**config.mk**
```make
export PLATFORM = asap7
export DESIGN_NAME = key_debounce
export DESIGN_NICKNAME = d
export VERILOG_FILES = /design/src/rtl/key_debounce.sv
export SDC_FILE = /design/constraint.sdc
export NUM_CORES = 1
export LEC_CHECK = 0
export ABC_AREA = 1
export BUFFER_PORTS_ARGS = -buffer_cell BUFx2_ASAP7_75t_R
export CORE_ASPECT_RATIO = 0.7
export CORE_MARGIN = 3
export CORE_UTILIZATION = 28
export CORNER = TC
export CTS_CLUSTER_SIZE = 10
export DETAILED_ROUTE_END_ITERATION = 6
export REMOVE_ABC_BUFFERS = 1
export SYNTH_ARGS = -nofsm -noshare
export SYNTH_HDL_FRONTEND = slang
export SYNTH_SLANG_ARGS = --single-unit
```
**constraint.sdc**
```tcl
# times in ps, capacitances in fF
create_clock -name sys_clk -period 750 [get_ports sys_clk]
set_input_delay 37.5 -clock sys_clk [delete_from_list [all_inputs] [get_ports sys_clk]]
set_output_delay 37.5 -clock sys_clk [all_outputs]
set_load 0.5 [all_outputs]
```
**src/rtl/key_debounce.sv**
```systemverilog
// key_debounce: two-flop synchroniser plus per-key stability counter for
// active-low push-buttons. Produces a registered active-high level, one-cycle
// press/release pulses and a per-key toggle that flips on every accepted press.
module key_debounce #(
    parameter int KEY_W        = 4,
    parameter int DEBOUNCE_CYC = 1000000
) (
    input  logic             sys_clk,
    input  logic             sys_rst,
    input  logic [KEY_W-1:0] key,
    output logic [KEY_W-1:0] key_level,
    output logic [KEY_W-1:0] key_press,
    output logic [KEY_W-1:0] key_release,
    output logic [KEY_W-1:0] key_toggle
);

    // Counter is wide enough to hold DEBOUNCE_CYC, so it can never wrap.
    localparam int             CW       = $clog2(DEBOUNCE_CYC + 1);
    localparam logic [CW-1:0]  CNT_LAST = CW'(DEBOUNCE_CYC - 1);
    localparam logic [CW-1:0]  CNT_ONE  = CW'(1);
    localparam logic [CW-1:0]  CNT_ZERO = {CW{1'b0}};

    logic [KEY_W-1:0] sync1;
    logic [KEY_W-1:0] sync2;
    logic [KEY_W-1:0] key_db;
    logic [KEY_W-1:0] db_next;
    logic [KEY_W-1:0] accept;
    logic [CW-1:0]    cnt      [KEY_W];
    logic [CW-1:0]    cnt_next [KEY_W];

    // Two-stage synchroniser; released (all-ones) is the safe reset value.
    always_ff @(posedge sys_clk or posedge sys_rst) begin
        if (sys_rst) begin
            sync1 <= {KEY_W{1'b1}};
            sync2 <= {KEY_W{1'b1}};
        end else begin
            sync1 <= key;
            sync2 <= sync1;
        end
    end

    // Next debounced state: accept a new value on the DEBOUNCE_CYC-th
    // consecutive mismatching cycle; any matching cycle restarts the count.
    always_comb begin
        db_next = key_db;
        accept  = {KEY_W{1'b0}};
        for (int i = 0; i < KEY_W; i++) begin
            cnt_next[i] = CNT_ZERO;
            if (sync2[i] == key_db[i]) begin
                cnt_next[i] = CNT_ZERO;
            end else if (cnt[i] == CNT_LAST) begin
                db_next[i]  = sync2[i];
                accept[i]   = 1'b1;
                cnt_next[i] = CNT_ZERO;
            end else begin
                cnt_next[i] = cnt[i] + CNT_ONE;
            end
        end
    end

    // Debounced state and stability counters.
    always_ff @(posedge sys_clk or posedge sys_rst) begin
        if (sys_rst) begin
            key_db <= {KEY_W{1'b1}};
            for (int i = 0; i < KEY_W; i++) begin
                cnt[i] <= CNT_ZERO;
            end
        end else begin
            key_db <= db_next;
            for (int i = 0; i < KEY_W; i++) begin
                cnt[i] <= cnt_next[i];
            end
        end
    end

    // Registered outputs, updated on the same edge as key_db so level and
    // pulses line up; a press is an accepted 1->0, a release an accepted 0->1.
    always_ff @(posedge sys_clk or posedge sys_rst) begin
        if (sys_rst) begin
            key_level   <= {KEY_W{1'b0}};
            key_press   <= {KEY_W{1'b0}};
            key_release <= {KEY_W{1'b0}};
            key_toggle  <= {KEY_W{1'b0}};
        end else begin
            key_level   <= ~db_next;
            key_press   <= accept & ~db_next;
            key_release <= accept & db_next;
            key_toggle  <= key_toggle ^ (accept & ~db_next);
        end
    end

endmodule

```
==> impl_results.md, run 1 <==
* HPWL after DPL at ~1100 um
* Status: completed
* Relative slew slack at 0.448
* Synth top area share at 0.464
* CTS tree: done
* Count of cell types in the netlist at 32
* Fmax at 3660 MHz
* Avg Inst Size Synth at 0.143 um^2
* Crit path buf inv count at 3
* Num CTS Buffers at 9
* R2r worst-path depth at 7
* FF+latch count, synth at ~110
* Final Max Tran Viols at 0
* Crit Path Max Fanout at 11
* Grt ovf at 0
* Routed vias at 5283
* Clock Tree Buf Depth at 2
* GR M4 Demand/Resource at 0.0140
* # DRC at 0
* Ratio of cells with drive above 1 in the final layout at 0.205
* Die X at between 20 and 30 um
* Area after DPL at between 90 and 100 um^2
* Reg2reg start: sync2[0]
* CP max stage delay at ~74 ps
* Clock Sink Count at 108
* Iter 0 DRT Violations at 106
* Worst r2r dst: cnt[73]
* Area leader, netlist: DFFASRHQNx1
* Antenna diodes at 0
* Root buffer cell: BUFx4
* CP Data Arrival Time at 328 ps
* Routed WL at 1420 um
* Register area at about 41 um^2
* Sum Neg Setup Slack at 0 ps
* Post-Syn Instances at 619
* Global-route wire length before repair at 2370 um
* Final Skew at 5.31 ps
* Hold Crit Endpoint: sync1[0]
* Die ar. at 567 um^2
* Post-Layout Cell Count at 878
* Netlist Area Pre-Place at between 80 and 90 um^2
* Busiest grt layer: M2
* Worst vdd ir at about 0.0015 V
* Worst Max-Slew Pin Slew at 177 ps
* Post-synthesis sequential area ratio at 0.464
* Maxcap violations at 0
* Required time of the worst setup path at ~800 ps
* Worst Hold Path Cells at 4
* Final setup viols at 0
* Fill cell count at around 1400
* Worst-Skew Late Latency at 71 ps
* Multi-input gate area at 41.6 um^2
* Vias in the first global route at 4756
* Kind of critical path: flop to flop
* Vias per Instance at 6.02
* Reg2reg setup slack at approximately 480 ps
* P&R area growth vs syn at 13.1%
* Final core occ at 0.323
* Antenna viol nets, final at 0
* Tcrit/Tclk final at 0.364
* Post-route cell area at 99.8 um^2
* M3 usage at 0.0522
* TritonRoute pass-1 iters at 3
* RSZ-0062 raised after global routing: false
* CTS H-Tree Depth at 3
* Lkg Pwr at 62.6 nW
* Total stage count of the critical path at 7
* PD cells at 2160 mW/mm^2
* Critical Path End Type: flop
* Core area at 309 um^2
* Largest net degree at the start of global routing at 69
* Worst path cell trace: INVx1 > NOR2x1 > INVx1 > AND2x2 > INVx1 > AND2x2 > AND2x2
* Final Power at 0.215 mW
* Final Hold Fails at 0
* IO Port Bufs at 21
* Row cnt at 54
* Crit path launch type: flop
* Placer Congestion at roughly 0.53
* # IOs at 22
* Placed Cells at 849
* Starting density of the core at 0.286
* Layout Nets at 772
* Synth area leaders: DFFASRHQNx1 (46%), NAND2x1 (8.0%), NOR2x1 (7.6%)
* Total GRT Usage at 0.0320
* Most frequent cells in the layout: DFFASRHQNx1 (108), TIEHIx1 (108), INVx1 (90), NAND2x1 (81), NOR2x1 (77)
* Hold Path Class: input pin to flop
* Reg clk slew, reported paths at 32 ps
* Height of the chip at between 20 and 25 um
* YS warnings at 1
* Hold Path Origin: key[0]
* Slowest CP cell: DFFASRHQNx1
* GRT M2 Usage at 0.0849
* Crit path time final at 273 ps
* Setup Fix Bufs, Post-CTS at 0
* DR WL/cell at 1.62 um
* Crit path max-delay family: simple AND/OR/NAND/NOR gates
## worst max path at each step
stage	start	endpoint	slack [ps]
2_1_floorplan	sys_rst	key_db[0]	282
3_3_place_gp	cnt[20]	cnt[38]	482
3_5_place_dp	cnt[20]	cnt[38]	478
4_1_cts	cnt[60]	cnt[71]	478
5_1_grt	sync2[0]	cnt[73]	468
6_report	sync2[0]	cnt[73]	477
## cell type report
| type | instances | area share |
|---|---|---|
| Clock buffer | 11 | 0.0130 |
| Clock inverter | 4 | 0.00394 |
| Inverter | 107 | 0.0500 |
| Multi-Input combinational cell | 396 | 0.417 |
| Sequential cell | 108 | 0.410 |
| Tap cell | 108 | 0.0316 |
| Tie cell | 108 | 0.0473 |
| Timing Repair Buffer | 36 | 0.0270 |
## cells in the mapped netlist, drive strengths merged
master	n
NAND2	93
DFFASRHQN	108
TIEHI	1
OA21	9
AND3	51
NOR3	13
NOR2	93
OR4	1
NAND3	19
AND4	6
OR3	10
XNOR2	4
AOI21	25
XOR2	6
AND2	33
INV	107
AO21	18
OAI21	15
BUF	7
## worst register-to-register path: stages, from the launching register on
cell         delay, ps
DFFASRHQNx1         74
INVx1               25
NOR2x1              23
INVx1               12
AND2x2              25
INVx1               47
AND2x2              32
AND2x2              19
## where the power goes
| group | total, mW | internal [mW] | switching, mW |
|---|---|---|---|
| sequential | 0.103 | 0.100 | 0.00239 |
| combinational | 0.0179 | 0.00464 | 0.0132 |
| clock | 0.0945 | 0.0350 | 0.0595 |
| total | 0.215 | 0.140 | 0.0751 |
## kinds of logic after synthesis
| kind of cell | after synthesis | share of synthesized area |
|---|---|---|
| DFF | 108 | 0.464 |
| AOI/OAI and AO/OA | 67 | 0.0811 |
| other | 1 | 0.000496 |
| buffers and inverters | 114 | 0.0638 |
| and+or+nand+nor | 319 | 0.372 |
| xor gates and xnor gates | 10 | 0.0183 |
## per-layer routing
layer / wire, um / share of wire / vias up
M7: 0 / 0 / -
M6: 0 / 0 / 0
M5: 23 / 0.016 / 0
M4: 77 / 0.054 / 23
M3: 598 / 0.42 / 124
M2: 719 / 0.51 / 3039
M1: - / - / 2097
## state kept, by name, indices dropped and copies added, names as in the netlist
name / cells
key_release: 4
key_level: 4
key_toggle: 4
sync2: 4
key_press: 4
sync1: 4
key_db: 4
cnt: 80
## what timing repair did
item                      CTS  global route
hold buffers               13             1
gates resized for setup     0             0
hold endpoints to repair   41             5
## per-stage QoR
step / worst slack, ps / hold WS [ps]
CTS: 478 / 1.27
finish: 477 / 12.5
global route: 468 / 4.32
floorplan: 282 / 27.1
global placement: 482 / 43.1
detailed placement: 478 / 43.1
No activity file was read; power rests on OpenSTA's default activity.
==> inputs of run 2 (changes only) <==
Settings changed: ABC_AREA 1 to 0.
Clock period 750 ps to 290 ps, I/O delays scaled along.
==> run 2 against run 1 <==
Compared with the run above:
- design area fell by 9.2%
- cell count fell by 12%
- power rose to 2.6 times the previous value
- sequential share of layout area rose by 4.2 points
- setup slack got worse by 470 ps
- worst hold slack got worse by 5.0 ps
- die area fell by 13%
- via count fell by 8.5%
- sequential power rose to 2.6 times the previous value
- count of clock-buffer cells in the layout fell by 1
==> impl_results.md, run 2 <==
* Hold Path Class: input pin to flop
* Synth top area share at 0.564 (+0.100)
* Vias per Instance at 6.23 (+3.6%)
* P&R area growth vs syn at 24.9%
* Height of the chip at 19.5 um (-6.6%)
* Critical Path End Type: flop
* Relative slew slack at 0.737 (+0.289)
* Layout Nets at 680 (-12%)
* TritonRoute pass-1 iters at 3 (unchanged)
* Reg clk slew, reported paths at 33 ps (about the same)
* Post-Layout Cell Count at 775 (-12%)
* Kind of critical path: flop to flop
* Antenna diodes at 0 (unchanged)
* Final setup viols at 0 (unchanged)
* M3 routed WL at 655 um (+9.5%)
* Avg Inst Size Synth at 0.160 um^2 (+12%)
* HPWL after DPL at 932 um (-12%)
* FFs w/ async S/R, synth at 1.00 (unchanged)
* Top reg by flops: cnt
* Antenna viol nets, final at 0 (unchanged)
* Final Hold Fails at 0 (unchanged)
* Area leader, netlist: DFFASRHQNx1
* Crit Path Max Fanout at 4 (-7)
* FF+latch count, synth at 108 (unchanged)
* Worst Max-Slew Pin Slew at 84.3 ps (-92.3 ps)
* CTS tree: done
* Row cnt at 48 (-11%)
* Max reg flops at 80 (unchanged)
* Num CTS Buffers at 9 (unchanged)
* Total GRT Usage at 0.0317 (-0.000344)
* Final Skew at 5.83 ps (+0.524 ps)
* Core area at 248 um^2 (-20%)
* Starting density of the core at 0.292 (+0.00610)
* CTS H-Tree Depth at 3 (unchanged)
* IO Port Bufs at 21 (unchanged)
* Synth cell count leaders: DFFASRHQNx1 (108), AND3x1 (65), NAND2x1 (49)
* Placer Congestion at 0.533 (+0.85%)
* Most frequent cells in the layout: DFFASRHQNx1 (108), TIEHIx1 (108), BUFx3 (66), AND3x1 (65), NAND2x1 (49)
* Routed WL at 1290 um (-9.2%)
* Status: completed
* Crit path time final at 284 ps (+10.4 ps)
* Placed Cells at 725 (-15%)
* Final Max Tran Viols at 0 (unchanged)
* Ys flop type: DFFASRHQNx1
* Grt ovf at 0 (unchanged)
* CP max stage delay at 67 ps (-8 ps)
* Area after DPL at 86.0 um^2 (-11%)
* PD cells at 6150 mW/mm^2 (+180%)
* Fmax at 3520 MHz (-3.7%)
* Worst-Skew Late Latency at 69 ps (-2 ps)
* Worst vdd ir at 0.00223 V (+44%)
* Count of cell types in the netlist at 28 (-13%)
* Slowest CP cell: DFFASRHQNx1
* Global-route wire length before repair at 2120 um (-10%)
* Post-Syn Instances at 453 (-27%)
* Clock Sink Count at 108 (unchanged)
* Tcrit/Tclk final at 0.978 (+0.614)
* Netlist Area Pre-Place at 72.5 um^2 (-18%)
* Die X at 25.2 um (-7.3%)
* Root buffer cell: BUFx4
* Crit path max-delay family: simple AND/OR/NAND/NOR gates
* Routed vias at 4832 (-8.5%)
* YS warnings at 1 (unchanged)
* Required time of the worst setup path at 341 ps (-464 ps)
* M2 Wirelength at 520 um (-28%)
* Clock Tree Buf Depth at 2 (unchanged)
* Die ar. at 491 um^2 (-13%)
* RSZ-0062 raised after global routing: true
* Worst path cell trace: OR5x1 > OR2x2 > OR4x1 > XOR2x2 > AND2x2
* Crit path buf inv count at 0 (-3)
* Post-route cell area at 90.6 um^2 (-9.2%)
* Largest net degree at the start of global routing at 50 (-28%)
* Post-synthesis sequential area ratio at 0.564 (+0.100)
* Crit path launch type: flop
* # IOs at 22 (unchanged)
* M4 WL at 76 um (-1.3%)
* CP Data Arrival Time at 335 ps (+7 ps)
* Lkg Pwr at 67.6 nW (+7.9%)
* Vias in the first global route at 4523 (-4.9%)
* # DRC at 0 (unchanged)
* DR top layer: M5
* Iter 0 DRT Violations at 112 (+5.7%)
* Maxcap violations at 0 (unchanged)
* Synth area leaders: DFFASRHQNx1 (56%), AND3x1 (7.8%), NAND2x1 (5.9%)
* Ratio of cells with drive above 1 in the final layout at 0.299 (+0.0938)
* Count leader, synth: DFFASRHQNx1
* DR WL/cell at 1.66 um (+2.8%)
-- run 2: cell count changes in the layout (fill, tap and decap cells not counted), sizes merged, moves of 14 or more --
| cell | change |
|---|---|
| NAND2 | -44 |
| NOR2 | -85 |
| OR2 | +20 |
| AO21 | -14 |
| OR4 | +16 |
| NAND3 | -18 |
| AND3 | +15 |
| AOI21 | -19 |
| INV | -62 |
| BUF | +73 |
| OR3 | +28 |
-- run 2: cell families after synthesis --
logic type,synth area share
xor gates and xnor gates,0.0533
buffers and inverters,0.0352
other,0.000603
AOI/OAI and AO/OA,0.0418
and+or+nand+nor,0.305
DFF,0.564
-- run 2: per-stage QoR --
stage | setup WS, ps | TNS (ps) | utilization | hold WS [ps] | power, mW
floorplan | -155 | -4597 | - | 4.12 | 0.310
global placement | 3.79 | 0 | 0.346 | 20.2 | 0.322
detailed placement | -0.485 | -0.637 | 0.346 | 20.1 | 0.323
CTS | -0.0340 | -0.0340 | 0.360 | 3.93 | 0.564
global route | -1.36 | -1.36 | 0.365 | 2.26 | 0.580
finish | 6.27 | 0 | 0.365 | 7.51 | 0.557
-- run 2: worst paths after layout --
kind / start / to / slack, ps / depth (start not counted)
setup / recovery: cnt[64] / cnt[76] / 6 / 5
hold / removal: key[1] / sync1[1] / 8 / 5
setup reg to reg: cnt[64] / cnt[76] / 6 / 5
hold reg to reg: sync1[2] / sync2[2] / 43 / 1
max in group asynchronous: sys_rst / key_db[2] / 177 / 7
min in group asynchronous: sys_rst / key_db[1] / 18 / 6
-- run 2: cell type report --
| cell class | instances | area, um^2 |
|---|---|---|
| Fill cell | 1136 | 158 |
| Sequential cell | 108 | 40.9 |
| Multi-Input combinational cell | 294 | 29.3 |
| Timing Repair Buffer | 110 | 9.19 |
| Tie cell | 108 | 4.72 |
| Tap cell | 96 | 2.80 |
| Inverter | 43 | 1.91 |
| Clock buffer | 10 | 1.12 |
| Clock inverter | 6 | 0.569 |
-- run 2: what timing repair did --
action | 4_1_cts | 5_1_grt
resized for setup | 3 | 1
pin swaps | 3 | 11
setup buffers | 1 | 11
endpoints found under the hold margin | 27 | 0
endpoints found under the setup margin | 3 | 10
cloned | 0 | 1
hold buffers | 21 | 0
-- run 2: power breakdown --
group          internal (mW)  switching [mW]  leakage (nW)
Sequential             0.261         0.00453          15.9
Combinational         0.0206          0.0333          49.6
Clock                 0.0829           0.155          2.07
Total                  0.364           0.193          67.6
-- run 2: per-layer routing --
| layer | vias up | GRT usage |
|---|---|---|
| M4 | 28 | 0.0117 |
| M6 | 0 | 0 |
| M1 | 1864 | - |
| M5 | 0 | 0.00846 |
| M3 | 177 | 0.0643 |
| M2 | 2763 | 0.0690 |
| M7 | - | 0 |
-- run 2: tightest hold or removal path, delay by kind of cell --
family,cells,cell delay (ps)
buffers and inverters,5,82
==> inputs of run 3 (changes only) <==
--- a/config.mk
+++ b/config.mk
@@ -15,2 +15,3 @@
 export DETAILED_ROUTE_END_ITERATION = 6
+export RECOVER_POWER = 25
 export REMOVE_ABC_BUFFERS = 1
--- a/constraint.sdc
+++ b/constraint.sdc
@@ -4,2 +4,2 @@
 set_output_delay 14.5 -clock sys_clk [all_outputs]
-set_load 0.5 [all_outputs]
+set_load 10 [all_outputs]
==> run 3 against run 2 <==
Compared with the run above:
- combinational power decreased by 2%
- core utilization fell by 0.070 points
- sequential share of layout area is 0.087 points higher
- die area stayed put
- non-clock buffer count is the same
- sequential power barely moved
- count of clock-buffer cells in the layout is the same
- clock skew unchanged
- via count about the same
- sequential cell count unchanged
- largest cell class unchanged
==> impl_results.md, run 3 (synthesis results as in run 2) <==
* Status: completed
* Worst vdd ir at 0.00222 V (about the same)
* # DRC at 0 (unchanged)
* Lkg Pwr at 67.3 nW (-0.48%)
* CP Data Arrival Time at 335 ps (about the same)
* Maxcap violations at 0 (unchanged)
* Final setup viols at 0 (unchanged)
* Root buffer cell: BUFx4
* Ratio of cells with drive above 1 in the final layout at 0.297 (-0.00147)
* Tcrit/Tclk final at 0.978 (unchanged)
* TritonRoute pass-1 iters at 3 (unchanged)
* CTS H-Tree Depth at 3 (unchanged)
* Setup WS pre-CTS at -0.485 ps (unchanged)
* Internal power at 0.363 mW (-0.19%)
* Final Hold Fails at 0 (unchanged)
* Routed vias at 4829 (-0.062%)
* Crit path time final at 284 ps (unchanged)
* Num CTS Buffers at 9 (unchanged)
* Reg power frac at 0.477 (about the same)
* Psw at 0.193 mW (about the same)
* Post-Layout Cell Count at 775 (unchanged)
* Reg2reg start: cnt[64]
* Relative slew slack at 0.276 (-0.460)
* Final Skew at 5.83 ps (unchanged)
* Worst-Skew Late Latency at 69 ps (about the same)
* Worst Max-Slew Pin Slew at 232 ps (+147 ps)
* Clock Tree Buf Depth at 2 (unchanged)
* Placed Cells at 725 (unchanged)
* Kind of critical path: flop to flop
* # IOs at 22 (unchanged)
* Worst setup path startpoint: cnt[64]
* M2 Wirelength at 520 um (unchanged)
* RSZ-0062 raised after global routing: true
* Final Max Tran Viols at 0 (unchanged)
* M4 WL at 76 um (unchanged)
* Iter 0 DRT Violations at 116 (+3.6%)
* Final core occ at 0.364 (-0.000704)
* Crit path launch type: flop
* Required time of the worst setup path at 341 ps (about the same)
* P&R area growth vs syn at 24.7%
* Gate power share at 0.095 (-0.002)
* Hold Path Origin: key[1]
* Routed WL at 1290 um (unchanged)
* Fmax at 3520 MHz (unchanged)
* Clock Power Share at 0.428 (about the same)
* Critical Path End Type: flop
* Total GRT Usage at 0.0317 (unchanged)
* DR top layer: M5
* Placer Congestion at 0.533 (unchanged)
* Sw frac at 0.346 (about the same)
* Vias in the first global route at 4523 (unchanged)
* IO Port Bufs at 21 (unchanged)
* PD cells at 6150 mW/mm^2 (about the same)
* CTS tree: done
* Layout Nets at 680 (unchanged)
* Reg clk slew, reported paths at 33 ps (about the same)
* Most frequent cells in the layout: DFFASRHQNx1 (108), TIEHIx1 (108), AND3x1 (65), BUFx3 (65), NAND2x1 (49)
* Largest net degree at the start of global routing at 50 (unchanged)
* Antenna diodes at 0 (unchanged)
* Fill cell count at 1138 (+0.18%)
* Global-route wire length before repair at 2120 um (unchanged)
* HPWL after DPL at 932 um (unchanged)
* Setup WS post-layout at 6.27 ps (unchanged)
* Starting density of the core at 0.292 (unchanged)
* Height of the chip at 19.5 um (unchanged)
* Max reg flops at 80 (unchanged)
* Grt ovf at 0 (unchanged)
* Core area at 248 um^2 (unchanged)
* Hold Path Class: input pin to flop
* Die ar. at 491 um^2 (unchanged)
* M3 routed WL at 655 um (unchanged)
* Vias per Instance at 6.23 (about the same)
* Clock Sink Count at 108 (unchanged)
* Top reg by flops: cnt
* Crit Path Max Fanout at 4 (unchanged)
* Antenna viol nets, final at 0 (unchanged)
* Die X at 25.2 um (unchanged)
* DR WL/cell at 1.66 um (unchanged)
* Row cnt at 48 (unchanged)
[run 3: critical path: stages, from the launching register on]
cell and delay [ps]:
DFFASRHQNx1 67, OR5x1 60, OR2x2 34, OR4x1 47
XOR2x2 39, AND2x2 19
[run 3: area by class of cell]
cell class / instances / area, um^2 / share of cell area
clock inverter: 6 / 0.569 / 0.00629
multi-input combinational: 294 / 29.3 / 0.325
clock buffer: 10 / 1.12 / 0.0124
inverter: 43 / 1.88 / 0.0208
tie: 108 / 4.72 / 0.0522
sequential: 108 / 40.9 / 0.453
tap: 96 / 2.80 / 0.0310
timing repair buffer: 110 / 9.04 / 0.100
[run 3: layer usage]
layer | track usage | vias to the layer above
M1 | - | 1864
M2 | 0.0690 | 2760
M3 | 0.0643 | 177
M4 | 0.0117 | 28
M5 | 0.00846 | 0
M6 | 0 | 0
M7 | 0 | -
[run 3: stage by stage]
step	setup TNS (ps)	hold slack [ps]	total power [mW]	instance area, um^2
3_5_place_dp	-0.637	20.1	0.323	86.0
6_report	0	7.51	0.556	90.4
3_3_place_gp	0	20.2	0.322	86.0
5_1_grt	-1.36	2.26	0.579	90.4
4_1_cts	-0.0340	3.93	0.564	89.5
2_1_floorplan	-4598	4.12	0.310	76.5
[run 3: worst paths after layout]
check                      depth (start not counted)  slack (ps)         to
max                                                5           6    cnt[76]
min                                                5           8   sync1[1]
max reg2reg                                        5           6    cnt[76]
min reg2reg                                        1          43   sync2[2]
max in group asynchronous                          7          60   sync1[0]
min in group asynchronous                          6          37  key_db[1]
[run 3: repair_timing]
action	4_1_cts	5_1_grt
pin swaps	3	11
setup buffers	1	11
setup endpoints to repair	3	10
cloned	0	1
gates resized for setup	3	1
hold buffers	21	0
hold endpoints to repair	27	0
[run 3: power by group through the flow]
stage | Sequential, mW | Combinational (mW) | Clock, mW
floorplan | 0.277 | 0.0330 | 0
global placement | 0.274 | 0.0479 | 0
detailed placement | 0.274 | 0.0485 | 0
CTS | 0.265 | 0.0534 | 0.245
global route | 0.265 | 0.0568 | 0.257
finish | 0.265 | 0.0530 | 0.238
